<file path="src/rtl/shift_sequencer_pkg.sv">
// shift_sequencer_pkg: op codes, FSM state codes and default width shared by the shift sequencer.
package shift_sequencer_pkg;
  localparam int DEF_WIDTH = 8;
  localparam logic [1:0] OP_SLL = 2'b00;
  localparam logic [1:0] OP_SRL = 2'b01;
  localparam logic [1:0] OP_SRA = 2'b10;
  localparam logic [1:0] OP_ROR = 2'b11;
  localparam logic [1:0] ST_IDLE = 2'd0;
  localparam logic [1:0] ST_SHIFT = 2'd1;
  localparam logic [1:0] ST_DONE = 2'd2;
endpackage

</file>
<file path="src/rtl/shift_step.sv">
// shift_step: one combinational 1-bit (or 2-bit when two=1) shift/rotate step.
module shift_step
  import shift_sequencer_pkg::*;
#(
  parameter int WIDTH = DEF_WIDTH
) (
  input  logic [1:0]       op,
  input  logic [WIDTH-1:0] r,
  input  logic             two,
  output logic [WIDTH-1:0] nxt
);
  logic [WIDTH-1:0] s1, s2;
  always_comb begin
    s1 = op == OP_SLL ? {r[WIDTH-2:0], 1'b0} :
         op == OP_SRL ? {1'b0, r[WIDTH-1:1]} :
         op == OP_SRA ? {r[WIDTH-1], r[WIDTH-1:1]} :
                        {r[0], r[WIDTH-1:1]};
    s2 = op == OP_SLL ? {r[WIDTH-3:0], 2'b00} :
         op == OP_SRL ? {2'b00, r[WIDTH-1:2]} :
         op == OP_SRA ? {{2{r[WIDTH-1]}}, r[WIDTH-1:2]} :
                        {r[1:0], r[WIDTH-1:2]};
    nxt = two ? s2 : s1;
  end
endmodule

</file>
<file path="src/rtl/shift_sequencer.sv">
// shift_sequencer: multi-cycle shift/rotate sequencer (IDLE -> SHIFT -> DONE).
// Define SHIFT_DUAL_STEP_EN to shift two bits per cycle while two or more remain.
module shift_sequencer
  import shift_sequencer_pkg::*;
#(
  parameter int WIDTH = DEF_WIDTH,
  parameter int AMT_W = 8
) (
  input  logic             CLK,
  input  logic             RESET,
  input  logic             START,
  input  logic [1:0]       OP,
  input  logic [WIDTH-1:0] DATA_IN,
  input  logic [AMT_W-1:0] AMOUNT,
  output logic             BUSY,
  output logic             DONE,
  output logic [WIDTH-1:0] RESULT
);
  localparam int CW = $clog2(WIDTH + 1);
`ifdef SHIFT_DUAL_STEP_EN
  localparam bit DUAL = 1'b1;
`else
  localparam bit DUAL = 1'b0;
`endif
  logic [1:0] state, op_q;
  logic [CW-1:0] count, n, step;
  logic [WIDTH-1:0] nxt;
  logic two;
  // Rotates wrap modulo WIDTH; shifts saturate at WIDTH, which already clears/sign-fills.
  always_comb begin
    n = OP == OP_ROR ? CW'(int'(AMOUNT) % WIDTH) : int'(AMOUNT) >= WIDTH ? CW'(WIDTH) : CW'(AMOUNT);
    two = DUAL && count > CW'(1);
    step = two ? CW'(2) : CW'(1);
    BUSY = state == ST_SHIFT || state == ST_DONE;
    DONE = state == ST_DONE;
  end
  shift_step #(.WIDTH(WIDTH)) u_step (.op(op_q), .r(RESULT), .two(two), .nxt(nxt));
  always_ff @(posedge CLK or posedge RESET) begin
    if (RESET) begin
      state <= ST_IDLE;
      count <= '0;
      op_q <= OP_SLL;
      RESULT <= '0;
    end else if (state == ST_IDLE) begin
      if (START) begin
        op_q <= OP;
        RESULT <= DATA_IN;
        count <= n;
        state <= n == '0 ? ST_DONE : ST_SHIFT;
      end
    end else if (state == ST_SHIFT) begin
      RESULT <= nxt;
      count <= count - step;
      state <= count <= step ? ST_DONE : ST_SHIFT;
    end else begin
      state <= ST_IDLE;
    end
  end
endmodule

</file>
<file path="config.mk">
export PLATFORM = ihp-sg13g2
export DESIGN_NAME = shift_sequencer
export DESIGN_NICKNAME = d
export VERILOG_FILES = /design/src/rtl/shift_sequencer_pkg.sv /design/src/rtl/shift_step.sv /design/src/rtl/shift_sequencer.sv
export SDC_FILE = /design/constraint.sdc
export NUM_CORES = 1
export LEC_CHECK = 0
export ABC_AREA = 1
export BUFFER_PORTS_ARGS = -buffer_cell sg13g2_buf_4
export CORE_AREA = 20 20 83 86
export CTS_BUF_LIST = sg13g2_buf_4
export DETAILED_ROUTE_END_ITERATION = 16
export DIE_AREA = 0 0 103 106
export GPL_TIMING_DRIVEN = 0
export PLACE_DENSITY = 0.71
export REMOVE_ABC_BUFFERS = 1
export SYNTH_ARGS = -nofsm -noshare
export SYNTH_HDL_FRONTEND = slang
export SYNTH_SLANG_ARGS = --single-unit
export TNS_END_PERCENT = 100
</file>
<file path="constraint.sdc">
create_clock -name CLK -period 0.97 [get_ports CLK]
set_clock_uncertainty 0.05 [all_clocks]
set_input_delay 0 -clock CLK [delete_from_list [all_inputs] [get_ports CLK]]
set_output_delay 0 -clock CLK [all_outputs]
set_load 0.1 [all_outputs]
</file>
==> Yosys cells after proc, flatten, opt, wreduce, memory -nomap -nowiden <==
Cells that the tools add are included.
{ "totals": {"ff_bits": 16, "inputBits": 21, "output_inout_bits": 10, "word_cells": 39} }
{ "classes": {"addsub": 1, "order_cmp": 2, "n_eq_ne": 7, "mux": 16, "n_reduce_logical": 8} }
{ "ops": {"columns": ["operator", "n"], "rows": [
  ["$mux 8", 6],
  ["$mux 4", 5],
  ["$mux 2", 5],
  ["$ge 8x4->1 const B", 1],
  ["$eq 2x2->1 const B", 3],
  ["$eq 2x1->1 const B", 2],
  ["$le 4x1->1 const B", 1],
  ["$logic_not 2->1", 2],
  ["$logic_not 4->1", 1],
  ["$ne 4x2->1 const B", 1],
  ["$reduce_and 2->1", 2],
  ["$sub 4x1->4 const B", 1],
  ["$reduce_and 3->1", 1],
  ["$ne 2x2->1 const B", 1],
  ["$reduce_bool 2->1", 1],
  ["$logic_or 1x1->1", 1]
]} }

==> Longest topological paths before layout <==
Gate-level depths: netlist of the first run.
{ "logic_depth": {"word_depth": 7, "mapped_depth": 6, "depth_no_buf": 6} }

==> By module <==
Synthesis of the first run repeated with hierarchy kept, for this count alone.
{ "unflattened": {"hier_cells": 166, "hier_area_um2": 2179.1} }
{ "modules_own_cells": {"columns": ["module", "instances", "cells_each", "area_each_um2", "seq_area_each_um2"], "rows": [
  ["shift_sequencer", 1, 107, 1616.6, 783.8],
  ["shift_step", 1, 59, 562.5, 0.0]
]} }

==> Least setup slack after synthesis of the first run <==
No wires, ideal clock.
{ "synth_timing": {"path_type": "reg2out", "start": "reg state[1]", "end": "out BUSY", "t_arrival_ns": 1.362, "required_time_ns": 0.920, "slack_ns": -0.442, "path_stages_with_launch": 4, "n_path_buf": 0, "cell_sequence": "dfrbpq_1 > inv_1 > nor2_1 > or2_1"} }
{ "synth_via": {"elab_chain_cells": 2} }
{ "synth_rtl": {"columns": ["element", "line_no", "source"], "rows": [
  ["start, declared", "shift_sequencer.sv:25", "logic [1:0] state, op_q;"],
  ["start signal, assigned", "shift_sequencer.sv:49", "state <= n == '0 ? ST_DONE : ST_SHIFT;"],
  ["start signal, assigned", "shift_sequencer.sv:54", "state <= count <= step ? ST_DONE : ST_SHIFT;"],
  ["$eq 2x2->1", null, null],
  ["via DONE", "shift_sequencer.sv:16", "output logic DONE,"],
  ["$logic_or 1x1->1", "shift_sequencer.sv:34", "BUSY = state == ST_SHIFT || state == ST_DONE;"],
  ["end, declared", "shift_sequencer.sv:15", "output logic BUSY,"]
]} }
The timed path passes the listed nets, and every way through them passes these cells.

==> Worst setup path after layout of the first run <==
{ "layout_timing": {"start": "reg state[0]", "end": "reg RESULT[7]"} }
{ "layout_via": {"elab_chain_cells": 3} }
{ "layout_rtl": {"columns": ["element", "line_no", "source"], "rows": [
  ["$logic_not 2->1 / $eq 2x1->1 (equally long branches)", "shift_sequencer.sv:44, shift_sequencer.sv:51", null],
  ["$ne 4x2->1 (no line) (tied with other cells)", null, null],
  ["$reduce_and 3->1 (no line)", null, null],
  ["end signal, assigned", "shift_sequencer.sv:52", "RESULT <= nxt;"],
  ["end, declared", "shift_sequencer.sv:17", "output logic [WIDTH-1:0] RESULT"]
]} }
Parallel ways exist; a longest one is shown, timed or not.
A chain may end at the register's enable or synchronous reset.

==> flow_summary.yaml, run 1 <==
drt:
  drt_iter0_markers: 91
  drc: 0
  wirelength_metal2_um: 2310
  wl_metal3_um: 1610
  avgViaCountPerCell: 5.46
  drt-total-wl_um: 4020
  antenna_left: 0
  wire_per_inst_um: 21.3
  dr.pass1.iters: 4
  vias: 1032
  metal4_length_um: 93
logic_synthesis:
  seq_area_frac_synth: 0.455
  yosysMostFrequentCell: "nand2_1"
  synthCells: 129
  ys_ff_latch: 16
  synthXorXnorAreaFrac: 0.00842
  synth_ff_type: "dfrbpq_1"
  synthSimpleGateAreaFrac: 0.277
  synth.avg_cell_area_um2: 13.4
  synth_top_area_frac: 0.455
  synth_comb_area_leader: "simple AND/OR/NAND/NOR gates"
  yosys.area.top_type: "dfrbpq_1"
  synth.area.top_cells: "dfrbpq_1 45%, nand2_1 11%, a21oi_1 7.9%, nand3_1 6.8%, nor2_1 5.9%"
  synth_cell_types: 19
  yosys-top-cells-count: "26 x nand2_1, 16 x dfrbpq_1, 16 x inv_1, 15 x a21oi_1, 14 x nor2_1"
  yosys_warnings: 1
  syn_area_um2: 1720
  synthMuxAreaShare: 0.0105
  synth_compound_area_frac: 0.163
power_and_ir_drop:
  power_density_nw_per_um2: 1610
  total_power_mw: 4.20
  p_leak_nw: 95.3
  ir_drop_v: 0.0112
hold_path:
  hp-class: "input port to flip-flop"
floorplanning:
  start_util: 0.457
  die_area_um2: 10900
  row_count: 16
  chipHeight_um: 106
  core-area_um2: 3770
  n_tap_cell: 0
  die_w_um: 103
  io_pins: 31
sta:
  slew_headroom: 0.906
  hold_violations: 0
  fmax_mhz: 1060
  period_minus_slack_ps: 945
  post-route-period-util: 0.974
  rsz0062_at_grt: "yes"
  tightest_slew_ps: 236
  final-max-slew-violation-count: 0
  drv_fanout: 0
  final-setup-viol-count: 0
setup_path:
  required_ps: 980
  cp.arrival_ps: 950
  end_kind: "flip-flop"
  worstPathMaxFanout: 8
  criticalPathCategory: "flip-flop to flip-flop"
  crit_path_start_kind: "flip-flop"
grt:
  grt_start_max_net_pins: 9
  grt_pass1_vias: 1029
  grtUsageTotal: 0.0559
  grt_pass1_wl_um: 6520
  antenna_found_initial: 0
  grt_overflow_total: 0
final_layout:
  fin_nets: 212
  multi_input_area_um2: 798
  area_growth_pct: 50.8
  seq_area_um2: 787
  fillers: 189
  stdcell_area_um2: 2600
  antennaDiodeCount: 0
  layout-drive-gt1-share: 0.265
cts:
  clock_path_buffers: 2
  cts_buffers: 5
  cts_tree: "done"
  cts-root-buf: "buf_4"
  clkSlewWorstSetupHoldPaths_ps: 40
  worstSkewPairLatency_ps: 180
  h-tree-depth: 2
  cts_sinks: 16
place:
  place_area_um2: 2170
  port_buffers: 30
  detailed_place_hpwl_um: 3060
  place.gp.congestion: 0.515
status:
  status: "complete, no violations"
run:
  drv_cap: 0
report_power, final:
group / switching [mW] / internal (mW)
registers: 0.165 / 1.37
logic: 1.46 / 0.862
clock network: 0.148 / 0.188
placed cells by master (no fill, tap or decap):
| master | n |
|---|---|
| dfrbpq_1 | 14 |
| xnor2_1 | 1 |
| nor2b_1 | 1 |
| inv_1 | 15 |
| nand2b_1 | 2 |
| nor3_1 | 1 |
| mux2_1 | 1 |
| buf_8 | 3 |
| nand3_1 | 13 |
| or2_1 | 1 |
| buf_4 | 38 |
| o21ai_1 | 10 |
| buf_1 | 8 |
| nand2_1 | 25 |
| nor2_2 | 2 |
| nor2_1 | 13 |
| nand2_2 | 1 |
| dlygate4sd3_1 | 13 |
| nand3b_1 | 1 |
| a22oi_1 | 5 |
| a21oi_1 | 15 |
| dfrbpq_2 | 2 |
| inv_4 | 2 |
| buf_2 | 2 |
state kept, by name (all words and copies together), names as in the netlist:
| name | cells |
|---|---|
| RESULT | 8 |
| state | 2 |
| count | 4 |
| op_q | 2 |
what timing repair did:
item | in CTS | in global routing
setup buffers | 4 | 3
pin swaps | 2 | 5
gates resized for setup | 15 | 8
hold endpoints to repair | 13 | 1
setup endpoints to repair | 15 | 9
hold buffers | 12 | 1
path summary, 6_finish.rpt:
kind | start | depth (start not counted) | slack (ps) | end
setup / recovery | state[0]$_DFFE_PP0P_ | 7 | 20 | RESULT[7]$_DFFE_PP0P_
hold / removal | DATA_IN[2] | 5 | 30 | RESULT[2]$_DFFE_PP0P_
setup reg to reg | state[0]$_DFFE_PP0P_ | 7 | 20 | RESULT[7]$_DFFE_PP0P_
hold reg to reg | RESULT[7]$_DFFE_PP0P_ | 2 | 260 | RESULT[7]$_DFFE_PP0P_
max in group asynchronous | RESET | 3 | 600 | RESULT[1]$_DFFE_PP0P_
min in group asynchronous | RESET | 3 | 240 | state[1]$_DFFE_PP0P_
per-layer routing:
layer	share of wire	GRT usage	vias to the layer above
Metal4	0.023	0	0
Metal3	0.40	0.0770	21
Metal5	0	0	-
Metal2	0.57	0.159	451
Metal1	-	-	560
cells by family (layout without fill, tap and decap cells):
family / after synthesis / in the layout
flip-flops: 16 / 16
XOR/XNOR: 1 / 1
AO/OA/AOI/OAI: 30 / 30
buffers and inverters: 21 / 81
AND/OR/NAND/NOR: 60 / 60
multiplexers: 1 / 1
worst max-delay path: stages (launching register included):
cell      delay (ps)
dfrbpq_2         200
o21ai_1          130
buf_4            140
inv_4             30
buf_4             90
o21ai_1           70
nand2_1           70
o21ai_1           40
area by class of cell:
class	instances	area share
timing repair buffer	59	0.322
multi-input combinational	92	0.307
sequential	16	0.303
inverter	17	0.0398
clock buffer	5	0.0279
through the flow:
step / setup TNS [ps] / hold slack, ps / std cells / utilization / worst slack, ps
finish: 0 / 26.0 / 189 / 0.689 / 24.8
floorplan: -555 / 59.8 / 125 / - / -442
CTS: 0 / 10.7 / 185 / 0.670 / 13.5
detailed placement: -3620 / 135 / 164 / 0.576 / -395
global route: -130 / 32.8 / 189 / 0.689 / -47.6
global placement: -2630 / 133 / 155 / 0.559 / -282
No activity file was read; power rests on OpenSTA's default activity.
==> run 2: changes to the inputs <==
Settings changed: REMOVE_ABC_BUFFERS 1 to default.
==> run 2 against run 1 <==
Effect of this change:
- design area increased by 1.8%
- cell count increased by 0.53%
- via count increased by 3.9%
- count of clock-buffer cells in the layout unchanged
==> flow_summary.yaml, run 2 (synthesis gave the netlist of run 1 again) <==
power_and_ir_drop:
  p_clk_frac: 0.080
  p_comb_frac: 0.565
  p_seq_frac: 0.355
  ir_drop_v: 0.0153
  swShare: 0.419
  power.net_switching_mw: 1.82
  p_leak_nw: 94.1
  power_density_nw_per_um2: 1650
  internal_power_mw: 2.53
drt:
  avgViaCountPerCell: 5.64
  drt-total-wl_um: 4430
  antenna_left: 0
  drc: 0
  wire_per_inst_um: 23.3
  drt_iter0_markers: 62
  dr.pass1.iters: 4
  vias: 1072
final_layout:
  most-common-layout-cells: "37 x buf_4, 26 x nand2_1, 15 x inv_1, 15 x a21oi_1"
  fin_nets: 213
  largestRegisters: "RESULT x8, count x4"
  largest_register: "RESULT"
  layout-drive-gt1-share: 0.284
  multi_input_area_um2: 797
  seq_area_um2: 789
  final_common_cell: "buf_4"
  fillers: 182
  area_growth_pct: 53.6
  largest_register_ffs: 8
  antennaDiodeCount: 0
grt:
  grt_pass1_vias: 1080
  grt_util_metal3: 0.0836
  busiest_layer: "Metal2"
  antenna_found_initial: 0
  grt_start_max_net_pins: 9
  grt_pass1_wl_um: 7000
  grtUsagemetal2: 0.168
  grtUsageTotal: 0.0605
  grt_overflow_total: 0
  grt_use_metal4: 0.00368
hold_path:
  hp-class: "input port to flip-flop"
sta:
  drv_fanout: 0
  hold_violations: 0
  period_minus_slack_ps: 910
  post-route-period-util: 0.938
  slew_headroom: 0.904
  fin_hold_ws_ps: 17.0
  fmax_mhz: 1100
  finalSetupTns_ps: 0
  final.setup.worst_slack_ps: 60.2
  rsz0062_at_grt: "no"
  final-setup-viol-count: 0
  final-max-slew-violation-count: 0
  tightest_slew_ps: 241
status:
  status: "complete, no violations"
place:
  port_buffers: 30
  detailed_place_hpwl_um: 3250
  place.gp.congestion: 0.492
  dpl_worst_slack_ps: -227
cts:
  cts_tree: "done"
  clock_path_buffers: 2
  cts_sinks: 16
  cts_buffers: 5
  h-tree-depth: 2
  cts-root-buf: "buf_4"
  clkSlewWorstSetupHoldPaths_ps: 40
  worstSkewPairLatency_ps: 190
setup_path:
  end_kind: "flip-flop"
  cp.arrival_ps: 920
  critical_path.cell_chain: "nor2_1, buf_2, buf_4, nand2_1, o21ai_1, nand2_1, a22oi_1"
  cp_common_cell: "nand2_1"
  worstPathMaxFanout: 8
  worst-path-buf-inv: 2
  required_ps: 980
  criticalPathCategory: "flip-flop to flip-flop"
  critPathMaxStageDelay_ps: 200
  crit_family: "buffers and inverters"
  crit_path_start_kind: "flip-flop"
  crit_slowest_cell: "dfrbpq_2"
floorplanning:
  n_tap_cell: 0
  row_count: 16
  chipHeight_um: 106
  start_util: 0.457
  die_area_um2: 10900
  io_pins: 31
  die_w_um: 103
  core-area_um2: 3770
run:
  drv_cap: 0
logic_synthesis:
  syn_nets: 150
run 2: cell types whose count changed in the layout (fill, tap and decap cells not counted), sizes merged:
cell,previous run,this run
buf,51,52
run 2: worst paths after layout:
check	from	endpoint	slack, ps	depth (start not counted)
min in group asynchronous	RESET	op_q[1]$_DFFE_PP0P_	230	3
min	DATA_IN[4]	RESULT[4]$_DFFE_PP0P_	20	4
max reg2reg	op_q[1]$_DFFE_PP0P_	RESULT[1]$_DFFE_PP0P_	60	7
min reg2reg	RESULT[7]$_DFFE_PP0P_	RESULT[7]$_DFFE_PP0P_	260	2
max	op_q[1]$_DFFE_PP0P_	RESULT[1]$_DFFE_PP0P_	60	7
max in group asynchronous	RESET	RESULT[3]$_DFFE_PP0P_	340	4
run 2: layer usage:
| metal | share of wire | wire [µm] |
|---|---|---|
| Metal2 | 0.56 | 2480 |
| Metal3 | 0.39 | 1710 |
| Metal4 | 0.053 | 234 |
| Metal5 | 0 | 0 |
run 2: timing repair:
| action | CTS | global route |
|---|---|---|
| resized for setup | 13 | 10 |
| hold buffers | 13 | 0 |
| pin swaps | 1 | 5 |
| endpoints found under the setup margin | 14 | 14 |
| setup buffers | 2 | 4 |
| endpoints found under the hold margin | 14 | 0 |
run 2: worst min-delay path, cell delays in order:
cell	delay [ps]
buf_4	60
nand2b_1	70
nand3_1	50
o21ai_1	40
run 2: power by group through the flow:
| stage | combinational (mW) | sequential [mW] | clock, mW |
|---|---|---|---|
| after floorplan | 1.00 | 2.06 | 0 |
| after global placement | 2.03 | 1.53 | 0 |
| after detailed placement | 2.13 | 1.54 | 0 |
| after CTS | 2.31 | 1.54 | 0.350 |
| after global routing | 2.65 | 1.58 | 0.376 |
| final | 2.46 | 1.55 | 0.349 |
run 2: through the flow:
stage	area [µm²]	cells	power, mW	utilization
after detailed placement	2220	167	3.67	0.589
after global placement	2160	159	3.56	0.574
final	2650	190	4.36	0.701
after CTS	2570	187	4.20	0.682
after floorplan	1730	129	3.06	-
after global routing	2650	190	4.60	0.701
run 2: area by class of cell:
cell class                 instances  share of cell area
timing repair buffer              57               0.315
multi-input combinational         92               0.301
sequential                        16               0.298
inverter                          17              0.0377
clock buffer                       5              0.0274
buffer                             3              0.0212
==> run 3: changes to the inputs <==
Settings changed: CORE_AREA 20 20 83 86 to default, CORE_MARGIN from default to 20, CORE_UTILIZATION from default to 55, DIE_AREA 0 0 103 106 to default, PLACE_DENSITY 0.71 to 0.82, SYNTH_HIERARCHICAL from default to 1.
==> run 3 against run 2 <==
Effect of this change:
- the run now ends with negative setup slack unresolved
- first-iteration DRC count rose to 3.1 times the previous value
- critical path depth is 2 higher
- sequential power grew 6%
- maximum frequency is 13% lower
- cell count grew 28%
- via count increased by 49%
- wire length rose by 67%
- power is 28% higher
- critical path type unchanged
- largest cell class is now multi-input combinational cells
- largest power group unchanged
==> flow_summary.yaml, run 3 <==
logic_synthesis:
  yosys.area.top_type: "dfrbpq_1"
  synth.area.top_cells: "dfrbpq_1 36%, nand2_1 13%, a21oi_1 6.7%, nor2_1 6.0%, a21o_1 4.7%"
  synth_cell_types: 25
  synth_ff_type: "dfrbpq_1"
  yosys-top-cells-count: "39 x nand2_1, 18 x nor2_1, 16 x a21oi_1, 16 x dfrbpq_1, 13 x inv_1"
  yosysMostFrequentCell: "nand2_1"
  synthCells: 166
  ys_ff_latch: 16
  synth_top_area_frac: 0.360
  seq_area_frac_synth: 0.360
  syn_area_um2: 2180
  synth.avg_cell_area_um2: 13.1
  yosys_warnings: 4
setup_path:
  required_ps: 990
  end_kind: "flip-flop"
  cp.arrival_ps: 1060
  cp-startpoint: "op_q[0]$_DFFE_PP0P_"
  rr_startpoint: "op_q[0]$_DFFE_PP0P_"
  worstPathMaxFanout: 8
  criticalPathCategory: "flip-flop to flip-flop"
  crit_path_start_kind: "flip-flop"
grt:
  grtUsageTotal: 0.0736
  grt_pass1_wl_um: 8610
  grt_pass1_vias: 1322
  grt_overflow_total: 0
  antenna_found_initial: 0
  grt_start_max_net_pins: 11
floorplanning:
  row_count: 15
  chipHeight_um: 103
  io_pins: 31
  start_util: 0.616
  n_tap_cell: 0
  die_w_um: 103
  die_area_um2: 10600
  core-area_um2: 3540
run:
  drv_cap: 0
sta:
  slew_headroom: 0.903
  rsz0062_at_grt: "yes"
  post-route-period-util: 1.08
  drv_fanout: 0
  final-max-slew-violation-count: 0
  final-setup-viol-count: 10
  period_minus_slack_ps: 1050
  fmax_mhz: 956
  finalSetupTns_ps: -431
  hold_violations: 0
  tightest_slew_ps: 242
  final.setup.worst_slack_ps: -75.6
drt:
  wl_metal3_um: 2730
  drt_iter0_markers: 190
  wire_per_inst_um: 30.3
  avgViaCountPerCell: 6.59
  antenna_left: 0
  dr.pass1.iters: 4
  vias: 1602
  drt-total-wl_um: 7370
  metal4_length_um: 1290
  wirelength_metal2_um: 3280
  drc: 0
cts:
  cts_buffers: 5
  clock_path_buffers: 2
  clkSlewWorstSetupHoldPaths_ps: 40
  cts_sinks: 16
  h-tree-depth: 2
  worstSkewPairLatency_ps: 190
  cts-root-buf: "buf_4"
  cts_tree: "done"
hold_path:
  hold_start: "DATA_IN[0]"
  hp-class: "input port to flip-flop"
power_and_ir_drop:
  internal_power_mw: 3.08
  p_comb_frac: 0.637
  ir_drop_v: 0.0263
  power.net_switching_mw: 2.50
  p_leak_nw: 56.3
  swShare: 0.448
  p_seq_frac: 0.296
  p_clk_frac: 0.067
  power_density_nw_per_um2: 1670
final_layout:
  fin_nets: 263
  largest_register: "RESULT"
  most-common-layout-cells: "36 x buf_4, 27 x nand2_1, 19 x nand2_2, 19 x buf_1, 15 x nor2_2"
  stdcell_area_um2: 3340
  stdcell_count: 243
  largestRegisters: "RESULT x8, count x4"
  antennaDiodeCount: 0
  seq_area_um2: 806
  layout-drive-gt1-share: 0.490
  multi_input_area_um2: 1340
  largest_register_ffs: 8
  area_growth_pct: 53.1
  fillers: 72
  final_common_cell: "buf_4"
place:
  dp.cells: 208
  place.gp.congestion: 0.522
  port_buffers: 30
  detailed_place_hpwl_um: 3840
  place_area_um2: 2720
status:
  status: "finished with violations"
  violations: "negative setup slack"
## run 3: changes by cell type after synthesis, sizes merged, moves of 2 or more
| cell | previous run | this run |
|---|---|---|
| nand2 | 26 | 46 |
| nor2 | 15 | 25 |
| o21ai | 10 | 1 |
| a21o | 0 | 8 |
| nor2b | 1 | 8 |
| a22oi | 5 | 0 |
| nor3 | 1 | 6 |
| inv | 17 | 15 |
| nand3 | 13 | 11 |
## run 3: through the flow
stage | worst slack (ps) | hold WS (ps) | power (mW) | utilization
5_1_grt | -124 | 11.1 | 5.79 | 0.943
4_1_cts | 2.64 | 12.2 | 4.71 | 0.851
3_5_place_dp | -267 | 133 | 4.15 | 0.770
3_3_place_gp | 9.34 | 144 | 4.01 | 0.755
6_report | -75.6 | 14.2 | 5.58 | 0.943
2_1_floorplan | -100 | 59.8 | 3.49 | -
## run 3: what timing repair did
action,4_1_cts,5_1_grt
hold buffers,6,0
resized for setup,16,42
pin swaps,5,20
hold endpoints to repair,7,0
setup endpoints to repair,16,12
setup buffers,9,13
## run 3: kinds of logic (layout without fill, tap and decap cells)
logic type,after synthesis,in the layout,synth area share
other,1,6,0.00333
AO/OA/AOI/OAI,26,26,0.124
XOR/XNOR,2,2,0.0133
flip-flops,16,16,0.360
multiplexers,2,2,0.0167
buffers and inverters,20,92,0.0816
AND/OR/NAND/NOR,99,99,0.401
## run 3: final cells by class
type	count	share of cell area
buffer	4	0.0196
clock inverter	3	0.00489
timing repair buffer	65	0.269
clock buffer	5	0.0218
inverter	15	0.0288
tie	6	0.0131
multi-input combinational	129	0.401
sequential	16	0.241
## run 3: layer usage
metal / GRT usage / share of wire
Metal2: 0.201 / 0.44
Metal3: 0.100 / 0.37
Metal5: 0 / 0.0099
Metal4: 0.00727 / 0.17
## run 3: power groups by stage
stage | combinational, mW | sequential, mW | clock (mW)
2_1_floorplan | 1.41 | 2.08 | 0
4_1_cts | 2.73 | 1.61 | 0.364
3_5_place_dp | 2.52 | 1.62 | 0
3_3_place_gp | 2.40 | 1.61 | 0
5_1_grt | 3.72 | 1.67 | 0.402
6_report | 3.55 | 1.65 | 0.375
## run 3: worst max-delay path, stage by stage, from the launching register on
cell and delay, ps:
dfrbpq_2 210, nor2_2 100, buf_8 120, nand2_2 70
nand2_2 40, nor2_2 30, nor2_2 60, nand2_2 60
a21oi_2 70, a21o_1 80
## run 3: path summary, 6_finish.rpt
| check | to | slack, ps | cells after the start |
|---|---|---|---|
| max in group asynchronous | op_q[0]$_DFFE_PP0P_ | 590 | 3 |
| worst max register to register | RESULT[4]$_DFFE_PP0P_ | -80 | 9 |
| worst min register to register | RESULT[7]$_DFFE_PP0P_ | 300 | 1 |
| min in group asynchronous | count[3]$_DFFE_PP0P_ | 240 | 3 |
| worst min-delay path | RESULT[0]$_DFFE_PP0P_ | 10 | 4 |
| worst max-delay path | RESULT[4]$_DFFE_PP0P_ | -80 | 9 |
